**src/rtl/ras_predictor_if.sv**
```systemverilog
// ras_predictor_if: bundle between the BPU front end (master) and the
// return-address-stack stage (slave).
//
// Handshake: there is no back-pressure on this bus. A BTB prediction is
// accepted on every rising edge where BtbNextAble=1 and RasStop=0. A result
// is valid in the cycle after the edge that sampled it, while PredAble=1.
// RasStop=1 drops that cycle's BTB input and freezes every output.
//
// Signals:
//   master -> slave : RasStop, RasFlash, BtbNextAble, BtbHitBank, BtbNextPc,
//                     BtbNextType, BlockPc, CommitCallAble, CommitRetAddr,
//                     CommitRetAble
//   slave -> master : PredAble, PredPc, PredType, PredFromRas, RasCount
interface ras_predictor_if #(
  parameter int PTR_W = 3
) ();
  logic             RasStop;
  logic             RasFlash;
  logic             BtbNextAble;
  logic [1:0]       BtbHitBank;
  logic [31:0]      BtbNextPc;
  logic [2:0]       BtbNextType;
  logic [31:0]      BlockPc;
  logic             CommitCallAble;
  logic [31:0]      CommitRetAddr;
  logic             CommitRetAble;
  logic             PredAble;
  logic [31:0]      PredPc;
  logic [2:0]       PredType;
  logic             PredFromRas;
  logic [PTR_W:0]   RasCount;

  modport master (
    output RasStop, RasFlash, BtbNextAble, BtbHitBank, BtbNextPc, BtbNextType,
           BlockPc, CommitCallAble, CommitRetAddr, CommitRetAble,
    input  PredAble, PredPc, PredType, PredFromRas, RasCount
  );

  modport slave (
    input  RasStop, RasFlash, BtbNextAble, BtbHitBank, BtbNextPc, BtbNextType,
           BlockPc, CommitCallAble, CommitRetAddr, CommitRetAble,
    output PredAble, PredPc, PredType, PredFromRas, RasCount
  );
endinterface

```
**src/rtl/ras_predictor.sv**
```systemverilog
// ras_predictor: return-address stack stage sitting behind the BTB.
// It pushes the fall-through block address on an active CALL, substitutes
// the top-of-stack on an active RETURN, and registers the final next-PC
// prediction one cycle after sampling.
//
// Ports:
//   Clk  - clock
//   Rest - synchronous, active-high reset
//   bus  - ras_predictor_if.slave (BTB inputs, stall/flush, retire, outputs)
//
// Optional feature macro: RAS_COMMIT_STACK_EN
//   defined   : a committed stack tracks retired CALL/RETURN; RasFlash copies
//               it (including the same-cycle commit) into the speculative one.
//   undefined : commit inputs are ignored; RasFlash empties the speculative
//               stack (contents stay in the array but become unreachable).
module ras_predictor #(
  parameter int DEPTH = 8,
  parameter int PTR_W = 3
) (
  input  logic           Clk,
  input  logic           Rest,
  ras_predictor_if.slave bus
);
  localparam int CNT_W = PTR_W + 1;
  localparam logic [CNT_W-1:0] CNT_FULL = CNT_W'(DEPTH);
  localparam logic [2:0] TYPE_CALL   = 3'd2;
  localparam logic [2:0] TYPE_RETURN = 3'd3;

  // Speculative stack
  logic [31:0]      spec_mem_q [DEPTH];
  logic [PTR_W-1:0] spec_top_q, spec_top_d;
  logic [CNT_W-1:0] spec_cnt_q, spec_cnt_d;

  // Registered outputs
  logic        pred_able_q, pred_able_d;
  logic [31:0] pred_pc_q, pred_pc_d;
  logic [2:0]  pred_type_q, pred_type_d;
  logic        pred_from_ras_q, pred_from_ras_d;

  logic        active, is_call, is_ret;
  logic        push_en;
  logic [31:0] push_addr;

  assign active    = bus.BtbNextAble && (bus.BtbHitBank != 2'b00);
  assign is_call   = active && (bus.BtbNextType == TYPE_CALL);
  assign is_ret    = active && (bus.BtbNextType == TYPE_RETURN);
  // Fall-through of a 32-byte fetch block: next aligned block address.
  assign push_addr = {bus.BlockPc[31:5], 5'd0} + 32'd32;

  always_comb begin
    spec_top_d      = spec_top_q;
    spec_cnt_d      = spec_cnt_q;
    push_en         = 1'b0;
    pred_able_d     = 1'b0;
    pred_pc_d       = '0;
    pred_type_d     = '0;
    pred_from_ras_d = 1'b0;
    if (bus.BtbNextAble) begin
      pred_able_d = 1'b1;
      pred_pc_d   = bus.BtbNextPc;
      pred_type_d = bus.BtbNextType;
    end
    if (is_call) begin
      push_en    = 1'b1;
      spec_top_d = spec_top_q + 1'b1;
      // On overflow the top keeps wrapping and the oldest entry is lost.
      if (spec_cnt_q != CNT_FULL) spec_cnt_d = spec_cnt_q + 1'b1;
    end else if (is_ret && (spec_cnt_q != '0)) begin
      pred_pc_d       = spec_mem_q[spec_top_q - 1'b1];
      pred_from_ras_d = 1'b1;
      spec_top_d      = spec_top_q - 1'b1;
      spec_cnt_d      = spec_cnt_q - 1'b1;
    end
  end

`ifdef RAS_COMMIT_STACK_EN
  // Committed stack, advanced only by retire.
  logic [31:0]      com_mem_q [DEPTH];
  logic [31:0]      com_mem_d [DEPTH];
  logic [PTR_W-1:0] com_top_q, com_top_d;
  logic [CNT_W-1:0] com_cnt_q, com_cnt_d;

  // The *_d values double as the flush source so a commit in the flush
  // cycle is already included in the restored state.
  always_comb begin
    com_mem_d = com_mem_q;
    com_top_d = com_top_q;
    com_cnt_d = com_cnt_q;
    if (bus.CommitCallAble) begin
      // Push wins over a simultaneous (illegal) pop.
      com_mem_d[com_top_q] = bus.CommitRetAddr;
      com_top_d            = com_top_q + 1'b1;
      if (com_cnt_q != CNT_FULL) com_cnt_d = com_cnt_q + 1'b1;
    end else if (bus.CommitRetAble && (com_cnt_q != '0)) begin
      com_top_d = com_top_q - 1'b1;
      com_cnt_d = com_cnt_q - 1'b1;
    end
  end
`else
  logic unused_commit;
  assign unused_commit = ^{bus.CommitCallAble, bus.CommitRetAddr, bus.CommitRetAble};
`endif

  logic unused_blk_lsb;
  assign unused_blk_lsb = ^bus.BlockPc[4:0];

  always_ff @(posedge Clk) begin
    if (Rest) begin
      for (int i = 0; i < DEPTH; i++) spec_mem_q[i] <= '0;
      spec_top_q      <= '0;
      spec_cnt_q      <= '0;
      pred_able_q     <= 1'b0;
      pred_pc_q       <= '0;
      pred_type_q     <= '0;
      pred_from_ras_q <= 1'b0;
`ifdef RAS_COMMIT_STACK_EN
      for (int i = 0; i < DEPTH; i++) com_mem_q[i] <= '0;
      com_top_q <= '0;
      com_cnt_q <= '0;
`endif
    end else begin
`ifdef RAS_COMMIT_STACK_EN
      // Retire is never stalled or flushed.
      com_mem_q <= com_mem_d;
      com_top_q <= com_top_d;
      com_cnt_q <= com_cnt_d;
`endif
      // Stall outranks flush: a flush seen during a stall is dropped.
      if (!bus.RasStop) begin
        if (bus.RasFlash) begin
          pred_able_q     <= 1'b0;
          pred_pc_q       <= '0;
          pred_type_q     <= '0;
          pred_from_ras_q <= 1'b0;
`ifdef RAS_COMMIT_STACK_EN
          spec_mem_q <= com_mem_d;
          spec_top_q <= com_top_d;
          spec_cnt_q <= com_cnt_d;
`else
          spec_top_q <= '0;
          spec_cnt_q <= '0;
`endif
        end else begin
          pred_able_q     <= pred_able_d;
          pred_pc_q       <= pred_pc_d;
          pred_type_q     <= pred_type_d;
          pred_from_ras_q <= pred_from_ras_d;
          spec_top_q      <= spec_top_d;
          spec_cnt_q      <= spec_cnt_d;
          if (push_en) spec_mem_q[spec_top_q] <= push_addr;
        end
      end
    end
  end

  assign bus.PredAble    = pred_able_q;
  assign bus.PredPc      = pred_pc_q;
  assign bus.PredType    = pred_type_q;
  assign bus.PredFromRas = pred_from_ras_q;
  assign bus.RasCount    = spec_cnt_q;
endmodule

```
**src/flat_wrapper.sv**
```systemverilog
// flat-port wrapper written by rule: the top's interface ports become plain ports
module ras_predictor_flat 
#(
  parameter int DEPTH = 8,
  parameter int PTR_W = 3
)
  (Clk, Rest, bus_RasStop, bus_RasFlash, bus_BtbNextAble, bus_BtbHitBank, bus_BtbNextPc, bus_BtbNextType, bus_BlockPc, bus_CommitCallAble, bus_CommitRetAddr, bus_CommitRetAble, bus_PredAble, bus_PredPc, bus_PredType, bus_PredFromRas, bus_RasCount);
  ras_predictor_if #(.PTR_W(PTR_W)) bus_i ();
  input  logic Clk;
  input  logic Rest;
  input wire logic [$bits(bus_i.RasStop)-1:0] bus_RasStop;
  input wire logic [$bits(bus_i.RasFlash)-1:0] bus_RasFlash;
  input wire logic [$bits(bus_i.BtbNextAble)-1:0] bus_BtbNextAble;
  input wire logic [$bits(bus_i.BtbHitBank)-1:0] bus_BtbHitBank;
  input wire logic [$bits(bus_i.BtbNextPc)-1:0] bus_BtbNextPc;
  input wire logic [$bits(bus_i.BtbNextType)-1:0] bus_BtbNextType;
  input wire logic [$bits(bus_i.BlockPc)-1:0] bus_BlockPc;
  input wire logic [$bits(bus_i.CommitCallAble)-1:0] bus_CommitCallAble;
  input wire logic [$bits(bus_i.CommitRetAddr)-1:0] bus_CommitRetAddr;
  input wire logic [$bits(bus_i.CommitRetAble)-1:0] bus_CommitRetAble;
  output wire logic [$bits(bus_i.PredAble)-1:0] bus_PredAble;
  output wire logic [$bits(bus_i.PredPc)-1:0] bus_PredPc;
  output wire logic [$bits(bus_i.PredType)-1:0] bus_PredType;
  output wire logic [$bits(bus_i.PredFromRas)-1:0] bus_PredFromRas;
  output wire logic [$bits(bus_i.RasCount)-1:0] bus_RasCount;
  assign bus_i.RasStop = bus_RasStop;
  assign bus_i.RasFlash = bus_RasFlash;
  assign bus_i.BtbNextAble = bus_BtbNextAble;
  assign bus_i.BtbHitBank = bus_BtbHitBank;
  assign bus_i.BtbNextPc = bus_BtbNextPc;
  assign bus_i.BtbNextType = bus_BtbNextType;
  assign bus_i.BlockPc = bus_BlockPc;
  assign bus_i.CommitCallAble = bus_CommitCallAble;
  assign bus_i.CommitRetAddr = bus_CommitRetAddr;
  assign bus_i.CommitRetAble = bus_CommitRetAble;
  assign bus_PredAble = bus_i.PredAble;
  assign bus_PredPc = bus_i.PredPc;
  assign bus_PredType = bus_i.PredType;
  assign bus_PredFromRas = bus_i.PredFromRas;
  assign bus_RasCount = bus_i.RasCount;
  ras_predictor #(.DEPTH(DEPTH), .PTR_W(PTR_W)) u_core (.Clk(Clk), .Rest(Rest), .bus(bus_i));
endmodule
```
**config.mk**
```make
export PLATFORM = asap7
export DESIGN_NAME = ras_predictor_flat
export DESIGN_NICKNAME = d
export VERILOG_FILES = /design/src/rtl/ras_predictor_if.sv /design/src/rtl/ras_predictor.sv /design/src/flat_wrapper.sv
export SDC_FILE = /design/constraint.sdc
export NUM_CORES = 1
export LEC_CHECK = 0
export BUFFER_PORTS_ARGS = -buffer_cell BUFx2_ASAP7_75t_R
export CORE_MARGIN = 1
export CORE_UTILIZATION = 58
export CORNER = TC
export CTS_BUF_LIST = BUFx4_ASAP7_75t_R
export DETAILED_ROUTE_END_ITERATION = 7
export PLACE_DENSITY = 0.8
export SYNTH_ARGS = -nofsm -noshare
export SYNTH_HDL_FRONTEND = slang
export SYNTH_SLANG_ARGS = --single-unit
```
**constraint.sdc**
```tcl
# times in ps, capacitances in fF
create_clock -name Clk -period 557 [get_ports Clk]
set_input_delay 111.4 -clock Clk [delete_from_list [all_inputs] [get_ports Clk]]
set_output_delay 111.4 -clock Clk [all_outputs]
set_load 2 [all_outputs]
```
==> impl_results.md, run 1 <==
- CTS clock-pin slew for the worst setup and hold paths: around 19 ps
- Highest cell delay on the worst timing path: about 100 ps
- Detailed placement HPWL: between 2 and 3 mm
- Worst path arrival time: 490 ps
- Pin count of the biggest net entering global routing: 125
- Per-cell routed wire length: between 2 and 2.5 um
- Final critical delay including setup and external delays: just over 400 ps
- Cell depth of the worst setup path: 5
- DRT iter0 DRCs: 432
- Total CTS buffers: 44
- Count of inserted antenna diode cells: 0
- Place WS: 95.3 ps
- Area growth from synthesis to final layout: 5.41%
- Most numerous cell on the critical path: BUFx3
- Setup repair after global routing missed its margin: no
- Initial standard-cell utilization of the core: 0.589
- Crit path buffers/inverters: 2
- Failing checks: slew limit
- Combinational family with the most area after synthesis: compound AO/OA/AOI/OAI gates
- Count of yosys warnings during synthesis: 1
- Post-CTS Repair Setup Buffers: 0
- Crit path max fanout: 57
- Fraction of the mapped netlist area in compound gates: 0.258
- Clock network fraction of total power: 0.370
- Number of global-route vias before repair: approximately 12000
- Max IR drop VDD: approximately 1.9 mV
- Top Ports: 149
- TritonCTS clock tree: built
- Max-Slew Margin vs Limit: -0.0864
- Synthesized netlist net count: around 1600
- Rows: 66
- Achievable Freq: ~2400 MHz
- Worst Max-Slew Pin Slew: ~350 ps
- Area share of fa/ha/maj cells after synthesis: 0.00108
- Clk_skew: a little over 8 ps
- Most common library cell in the layout ignoring fill and taps: DFFHQNx1
- Final-stage net count: approximately 1700
- Routed length on M2: 1.47 mm
- Worst hold path depth: 2
- Category of cells accounting for the largest share of critical-path delay: simple AND/OR/NAND/NOR gates
- Total power per unit cell area: around 5400 mW/mm^2
- Average cell area after synthesis: about 0.13 sq um
- Post-detailed-route via-to-cell ratio: 8.16
- Post-Synthesis Cell Area: between 150 and 200 sq um
- Sequential element share of the synthesized area: 0.402
- Commonest cells after routing, fill and taps aside: 259 x DFFHQNx1, 188 x INVx1, 157 x OR3x1, 128 x OAI21x1, 120 x NAND2x1
- Flip-flop and latch count after synthesis: 260
- Wire length of the first global-routing pass: ~6.4 mm
- Post-synthesis xor/xnor area fraction: 0.0264
- Fraction of layout instances using a drive strength above 1: 0.281
- Final period util: 0.733
- Type of the worst setup path: reg2reg
- Chip width: between 20 and 25 um
- Cell at the slowest stage of the critical path: AND4x1
- Switching power: 0.270 mW
- Required time at the endpoint of the critical path: 639 ps
- Count of buffers from port buffering: around 110
- Number of max-capacitance violations reported: 0
- Non-filler cells, final: roughly 1700
- Routed wl M3: about 2 mm
- Clock Path Buffers: 3
- Final antenna-violating net count: 0
- Cells along the critical path: BUFx3 > AND2x2 > AND4x1 > BUFx3 > AO21x1
- Worst-skew pair later-pin latency: approximately 99 ps
- Count of pins over their slew limit: 36
- Switching fraction of total power: 0.251
- Number of cells in the design after placement: 1633
- Share of total power in sequential cells: 0.520
- Power Internal: ~0.80 mW
- Final setup slack of the worst path: about 150 ps
- Area of the die: ~400 sq um
- Count of clock tree sinks: 260
- Clock Root Buffer: BUFx4
- Post-Synthesis Cells: ~1500
- Number of optimization iterations in the first detailed-route pass: 4
- Post-route DRC: 0
- Library cells used by synthesis: 36
- Post-CTS Hold Fix Bufs: 0
- Outcome: finished, violations left
- Gp weighted congestion: about 0.55
- Combinational cell fraction of total power: 0.109
- Gates resized, CTS repair: 0
- Final setup vio count: 0
- Worst setup EP type: flop
- Critical path launch point type: flop
- Hold violation count in the final report: 0
- CTS H-tree lvls: 2
- Aggregate negative setup slack: 0 ps
- Post-synthesis simple-gate area fraction: 0.213
- Height of the die: approximately 20 um
- R2R depth: 5
- Floorplan core area: 320 sq um
- Overall fraction of global-route tracks in use: 0.123
- Leakage power summed over all cells: slightly below 200 nW
- Post-Route WL: between 4 and 5 mm
- Worst setup slack for register-to-register paths: around 150 ps
- Grt ovf: 0
- Detailed-route via count: between 10000 and 15000
- Hold Path Class: in2reg
- Detailed-routed wire length on M4: 678 um
power groups by stage:
stage	clock (mW)	combinational (mW)	sequential [mW]
after floorplan	0	0.0924	0.578
after global placement	0	0.115	0.580
after detailed placement	0	0.116	0.580
after CTS	0.396	0.116	0.559
after global routing	0.417	0.122	0.558
final	0.398	0.117	0.559
Yosys cell counts:
cell,number,area [sq um]
AO21x2,11,1.12
BUFx3,9,0.787
AND2x2,27,2.36
OR3x1,157,13.7
OR2x2,2,0.175
DFFHQNx1,260,75.8
AND4x2,1,0.117
AND5x2,2,0.583
AOI21x1,5,0.583
OA211x2,108,12.6
INVx3,1,0.0729
INVx1,190,8.31
AO21x1,98,8.57
BUFx12f,3,0.787
AND3x1,84,7.35
OA21x2,57,5.82
OAI21x1,128,14.9
AO32x1,31,3.62
NOR3x1,2,0.321
XNOR2x2,21,3.37
AO221x1,2,0.292
AOI211x1,1,0.175
INVx2,1,0.0583
OR5x1,3,0.350
OR4x1,11,1.12
NOR2x1,7,0.612
OR4x2,1,0.117
FAx1,1,0.204
NAND2x1,120,10.5
AND4x1,17,1.74
AO22x1,7,0.919
BUFx6f,4,0.583
BUFx2,111,8.09
XOR2x2,10,1.60
BUFx4f,2,0.233
AND5x1,9,1.05
routing by layer:
metal	global-route usage	vias to the layer above	part of all wire
M1	-	5273	-
M2	0.297	7426	0.35
M3	0.238	1112	0.47
M4	0.0451	92	0.16
M5	0.0217	3	0.019
M6	0.000468	3	0.00024
M7	0.000976	-	0.00072
logic make-up after synthesis:
logic type / after synthesis
AO/OA/AOI/OAI: 448
AND/OR/NAND/NOR: 443
buffers and inverters: 321
flip-flops: 260
XOR/XNOR: 31
adder cells (fa/ha/maj): 1
final timing paths:
check	to	from
worst max-delay path	u_core.spec_mem_q[6][28]	u_core.spec_top_q[0]
worst min-delay path	u_core.bus.PredPc[23]	bus_BtbNextPc[23]
worst max register to register	u_core.spec_mem_q[6][28]	u_core.spec_top_q[0]
worst min register to register	u_core.spec_mem_q[5][21]	u_core.spec_mem_q[5][21]
per-stage QoR:
stage	hold slack [ps]	total power [mW]	utilization	area, sq um
finish	32.7	1.07	0.621	199
global placement	62.5	0.695	0.599	192
detailed placement	62.6	0.696	0.599	192
floorplan	61.3	0.670	-	189
global route	28.0	1.10	0.621	199
CTS	33.0	1.07	0.621	199
area by class of cell:
| class | count | area [sq um] |
|---|---|---|
| fill | 1728 | 122 |
| multi-input combinational | 923 | 93.9 |
| sequential | 260 | 75.8 |
| timing repair buffer | 126 | 9.91 |
| inverter | 192 | 8.49 |
| clock buffer | 62 | 6.33 |
| tap | 132 | 3.85 |
| clock inverter | 9 | 0.525 |
state kept, by name, summed over array words and instances, names as in the netlist:
| signal | count |
|---|---|
| u_core.bus.PredAble | 1 |
| u_core.bus.PredFromRas | 1 |
| u_core.bus.PredPc | 32 |
| u_core.bus.PredType | 3 |
| u_core.bus.RasCount | 4 |
| u_core.spec_mem_q | 216 |
| u_core.spec_top_q | 3 |
Power figures use the tool's default switching activity.
==> run 2, diff against run 1 <==
- CORE_UTILIZATION: 58 -> 55
- clock period: 557 -> 340 ps (I/O delays scaled with it)
==> run 2 against run 1 <==
  * Sequential power grew 63%
  * Count of clock-buffer cells in the layout is the same
  * Design area increased by 3.2%
  * The flow now finishes without violations
==> impl_results.md, run 2 (synthesis results as in run 1) <==
- Achievable Freq: between 3000 and 4000 MHz
- Count of inserted antenna diode cells: 0
- Pin count of the biggest net entering global routing: 128
- Overall power: roughly 1.8 mW
- Leakage power summed over all cells: 210 nW
- Chip width: between 20 and 25 um
- Routed length on M2: 1.53 mm
- Overall fraction of global-route tracks in use: 0.117
- Floorplan core area: about 340 sq um
- Worst setup EP type: flop
- Worst setup slack for register-to-register paths: between 15 and 20 ps
- DRT iter0 DRCs: between 500 and 600
- Total CTS buffers: 44
- Final critical delay including setup and external delays: about 320 ps
- Fraction of layout instances using a drive strength above 1: 0.311
- Place WS: about 6.2 ps
- Detailed-route via count: 14100
- Clk_skew: approximately 7.3 ps
- Number of flip-flops in the largest register: around 220
- Grt ovf: 0
- Type of the worst setup path: reg2reg
- Worst Max-Slew Pin Slew: approximately 250 ps
- Worst setup path endpoint: u_core.bus.PredPc[18]
- Gates resized, CTS repair: 0
- Crit path max fanout: 27
- Final-layout fill cell count: about 1700
- Hold violation count in the final report: 0
- Required time at the endpoint of the critical path: between 400 and 500 ps
- Area growth from synthesis to final layout: 8.79%
- Initial standard-cell utilization of the core: 0.556
- Outcome: completed
- Clock Root Buffer: BUFx4
- Startpoint of the most critical setup path: u_core.spec_top_q[0]
- Wire length of the first global-routing pass: approximately 6.4 mm
- Max-Slew Margin vs Limit: 0.215
- Detailed-routed wire length on M4: between 500 and 600 um
- Final setup slack of the worst path: 18.4 ps
- Capture point of the worst reg-to-reg path: u_core.bus.PredPc[18]
- Max IR drop VDD: between 3 and 4 mV
- Setup repair after global routing missed its margin: no
- Count of pins over their slew limit: 0
- Storage cell area: ~76 sq um
- R2R depth: 5
- Aggregate negative setup slack: 0 ps
- Worst-skew pair later-pin latency: 95 ps
- Rows: between 60 and 70
- Count of clock tree sinks: between 200 and 300
- Post-detailed-route via-to-cell ratio: slightly below 8
- Routed wl M3: just under 2 mm
- Post-CTS Hold Fix Bufs: 17
- Top Ports: between 100 and 150
- Post-route DRC: 0
- Final period util: 0.946
- Number of max-capacitance violations reported: 0
- Post-CTS Repair Setup Buffers: 0
- Final-stage net count: 1722
- Post-Route WL: around 4.2 mm
- Area of the die: 421 sq um
- Most common library cell in the layout ignoring fill and taps: DFFHQNx1
- Height of the die: between 20 and 25 um
- Start of the worst register-to-register path: u_core.spec_top_q[0]
- Multi-input combinational cell area: approximately 94 sq um
- Hold Path Class: in2reg
- TritonCTS clock tree: built
- Final antenna-violating net count: 0
- Critical path launch point type: flop
- Worst path arrival time: approximately 410 ps
- Gp weighted congestion: 0.585
- Final setup vio count: 0
- Count of buffers from port buffering: 109
- Utilization after layout: 0.605
- Clock Path Buffers: 3
- Total power per unit cell area: around 8600 mW/mm^2
- Detailed placement HPWL: 2.76 mm
- Largest reg by FF count: u_core.spec_mem_q
- CTS clock-pin slew for the worst setup and hold paths: slightly below 20 ps
- Commonest cells after routing, fill and taps aside: 259 x DFFHQNx1, 188 x INVx1, 157 x OR3x1, 128 x OAI21x1, 125 x BUFx2
- Tightest hold margin: around 7.9 ps
- Number of optimization iterations in the first detailed-route pass: 4
- CTS H-tree lvls: 2
- Per-cell routed wire length: between 2 and 2.5 um
- Number of global-route vias before repair: about 12000
-- run 2: changes by cell type in the layout (fill, tap and decap cells not counted), sizes merged --
cell,before,now
BUF,188,254
INV,201,203
-- run 2: worst min-delay path by stage --
stage	from	end	slack (ps)	depth (start not counted)
2_1_floorplan	u_core.spec_mem_q[1][11]	u_core.spec_mem_q[1][11]	61	2
4_1_cts	bus_RasFlash	u_core.spec_top_q[0]	4	3
6_report	bus_RasFlash	u_core.spec_top_q[0]	8	3
5_1_grt	bus_BtbNextPc[2]	u_core.bus.PredPc[2]	3	3
3_3_place_gp	u_core.spec_mem_q[5][12]	u_core.spec_mem_q[5][12]	63	2
3_5_place_dp	u_core.spec_mem_q[1][11]	u_core.spec_mem_q[1][11]	63	2
-- run 2: through the flow --
stage | cells | instance area (sq um)
floorplan | 1504 | 189
global placement | 1686 | 197
detailed placement | 1686 | 197
CTS | 1776 | 205
global route | 1776 | 205
finish | 1776 | 205
-- run 2: final cells by class --
type                    instances  share of cell area
well taps                     136              0.0193
inverters                     192              0.0413
repair buffers                192              0.0781
clock inverters                11             0.00327
clock buffers                  62              0.0308
multi-input cells             923               0.458
flip-flops and latches        260               0.370
-- run 2: routing by layer --
layer / track usage / share of wire / vias up
M7: 0 / 0 / -
M6: 0 / 0 / 0
M5: 0.0231 / 0.023 / 2
M4: 0.0332 / 0.14 / 93
M3: 0.228 / 0.47 / 1036
M2: 0.285 / 0.37 / 7523
M1: - / - / 5407
-- run 2: critical path: stages (launching register included) --
cell      delay [ps]
DFFHQNx1          71
NAND2x1           42
XNOR2x2           86
OR3x1             53
AO32x1            33
OA21x2            24
-- run 2: power by group --
| group | switching (mW) | internal [mW] | leakage [nW] |
|---|---|---|---|
| sequential | 0.00232 | 0.911 | 57.0 |
| combinational | 0.120 | 0.0840 | 145 |
| clock | 0.327 | 0.331 | 8.01 |
| total | 0.449 | 1.33 | 210 |
==> run 3, diff against run 2 <==
==> constraint.sdc (replaced) <==
# times in ps, capacitances in fF
create_clock -name Clk -period 340 [get_ports Clk]
set_input_delay 51 -clock Clk [delete_from_list [all_inputs] [get_ports Clk]]
set_output_delay 51 -clock Clk [all_outputs]
set_load 2 [all_outputs]
==> run 3 against run 2 <==
  * Count of clock-buffer cells in the layout shrank 4
  * Worst setup slack worse by 8.7 ps
  * Final cell count up 0.62%
  * Critical path depth is 1 higher
  * Power is 1.9% lower
  * Combinational power rose by 2%
  * Register-to-register slack worse by 9 ps
  * First-iteration DRC count shrank 22%
  * Design area rose by 0.28%
  * Clock skew down 0.54 ps
  * Via count is 1.2% higher
  * Die area unchanged
==> impl_results.md, run 3 (synthesis results as in run 1) <==
- Achievable Freq: 3030 MHz
- Worst setup slack for register-to-register paths: between 9 and 10 ps
- Number of flip-flops in the largest register: approximately 220
- Per-cell routed wire length: between 2 and 2.5 um
- Hold violation count in the final report: 0
- Gp weighted congestion: between 0.5 and 0.6
- Clock Root Buffer: BUFx4
- Final critical delay including setup and external delays: around 330 ps
- Largest reg by FF count: u_core.spec_mem_q
- Count of clock tree sinks: 260
- CTS H-tree lvls: 2
- Clk_skew: 6.79 ps
- Pin count of the biggest net entering global routing: approximately 130
- Setup repair after global routing missed its margin: no
- Final-layout fill cell count: ~1700
- Hold Path Class: in2reg
- Multi-input combinational cell area: ~94 sq um
- Count of buffers from port buffering: ~110
- Fraction of layout instances using a drive strength above 1: 0.316
- Area growth from synthesis to final layout: 9.10%
- Number of max-capacitance violations reported: 0
- Overall power: about 1.7 mW
- Top Ports: about 150
- Worst Max-Slew Pin Slew: around 220 ps
- Capture point of the worst reg-to-reg path: u_core.bus.PredPc[18]
- Total power per unit cell area: 8460 mW/mm^2
- DRT iter0 DRCs: approximately 400
- Worst path arrival time: 417 ps
- Post-route DRC: 0
- Critical path launch point type: flop
- R2R depth: 6
- Most common library cell in the layout ignoring fill and taps: DFFHQNx1
- Aggregate negative setup slack: 0 ps
- Overall fraction of global-route tracks in use: 0.117
- Rows: 68
- Commonest cells after routing, fill and taps aside: 259 x DFFHQNx1, 188 x INVx1, 165 x BUFx2, 157 x OR3x1, 128 x OAI21x1
- Worst setup EP type: flop
- Outcome: completed
- Cells along the critical path: BUFx6f > BUFx10 > OA211x2 > OR3x1 > AO32x1 > OA21x2
- Start of the worst register-to-register path: u_core.spec_top_q[1]
- Wire length of the first global-routing pass: ~6.5 mm
- Final antenna-violating net count: 0
- Number of optimization iterations in the first detailed-route pass: 6
- Worst-skew pair later-pin latency: about 96 ps
- Height of the die: 20.5 um
- Gates resized, CTS repair: 0
- Floorplan core area: 339 sq um
- Required time at the endpoint of the critical path: about 430 ps
- TritonCTS clock tree: built
- Type of the worst setup path: reg2reg
- Leakage power summed over all cells: 209 nW
- Detailed-route via count: ~14000
- Initial standard-cell utilization of the core: 0.556
- Post-detailed-route via-to-cell ratio: approximately 8.0
- Clock Path Buffers: 3
- Total CTS buffers: between 40 and 50
- Count of inserted antenna diode cells: 0
- Cell at the slowest stage of the critical path: DFFHQNx3
- Final setup slack of the worst path: a little under 10 ps
- Utilization after layout: 0.607
- Highest cell delay on the worst timing path: about 78 ps
- Final setup vio count: 0
- Final-stage net count: approximately 1700
- Number of global-route vias before repair: approximately 13000
- Area of the die: roughly 420 sq um
- Max-Slew Margin vs Limit: 0.301
- Post-Route WL: roughly 4.2 mm
- CTS clock-pin slew for the worst setup and hold paths: 19 ps
- Post-CTS Repair Setup Buffers: 0
- Crit path max fanout: 66
- Max IR drop VDD: 2.83 mV
- Detailed placement HPWL: approximately 2.7 mm
- Grt ovf: 0
- Storage cell area: around 76 sq um
- Count of pins over their slew limit: 0
- Chip width: a little over 20 um
- Final period util: 0.972
- Worst setup path endpoint: u_core.bus.PredPc[18]
- Place WS: roughly 10 ps
- Startpoint of the most critical setup path: u_core.spec_top_q[1]
[run 3: cell types whose count changed in the layout (fill, tap and decap cells not counted)]
cell / before / now
BUFx4: 62 / 58
BUFx6f: 16 / 12
BUFx10: 1 / 4
BUFx2: 125 / 165
INVx4: 1 / 0
BUFx3: 50 / 32
INVx2: 12 / 7
[run 3: what timing repair did]
action,in CTS,in global routing
hold endpoints to repair,43,3
hold buffers,54,3
setup endpoints to repair,0,0
[run 3: final cells by class]
class                   instances  share of cell area
repair buffers                213              0.0845
multi-input cells             923               0.456
inverters                     192              0.0412
flip-flops and latches        260               0.368
well taps                     136              0.0193
clock inverters                 5             0.00142
clock buffers                  58              0.0288
[run 3: how the worst min path moves through the flow]
stage / from / cells after the start / end / slack, ps
2_1_floorplan: bus_BtbNextPc[10] / 1 / u_core.bus.PredPc[10] / 59
4_1_cts: bus_BtbNextType[1] / 3 / u_core.bus.PredType[1] / 0.7
3_3_place_gp: u_core.spec_mem_q[2][9] / 2 / u_core.spec_mem_q[2][9] / 63
3_5_place_dp: u_core.spec_mem_q[2][17] / 2 / u_core.spec_mem_q[2][17] / 63
5_1_grt: bus_BtbNextPc[13] / 4 / u_core.bus.PredPc[13] / 5
6_report: bus_BtbNextPc[13] / 4 / u_core.bus.PredPc[13] / 10
[run 3: per-stage QoR]
stage | instance area, sq um | hold slack, ps | std cells
4_1_cts | 206 | 0.684 | 1784
3_3_place_gp | 195 | 62.5 | 1667
2_1_floorplan | 189 | 59.2 | 1504
5_1_grt | 206 | 5.03 | 1787
3_5_place_dp | 195 | 62.6 | 1667
6_report | 206 | 10.2 | 1787
[run 3: where the power goes]
part           internal [mW]  switching (mW)
clock                  0.306           0.312
sequential             0.912         0.00257
combinational         0.0881           0.121
[run 3: worst max-delay path, delay by kind of cell, from the launching register on]
family                 cells  cell delay [ps]
buffers and inverters      2               63
DFF                        1               78
and+or+nand+nor            1               37
AOI/OAI and AO/OA          3              109
[run 3: per-layer routing]
metal | wire [um] | track usage | vias up
M7 | 0 | 0 | -
M6 | 0 | 0 | 0
M5 | 78 | 0.0198 | 0
M4 | 618 | 0.0307 | 98
M3 | 1990 | 0.233 | 1064
M2 | 1510 | 0.285 | 7623
M1 | - | - | 5439
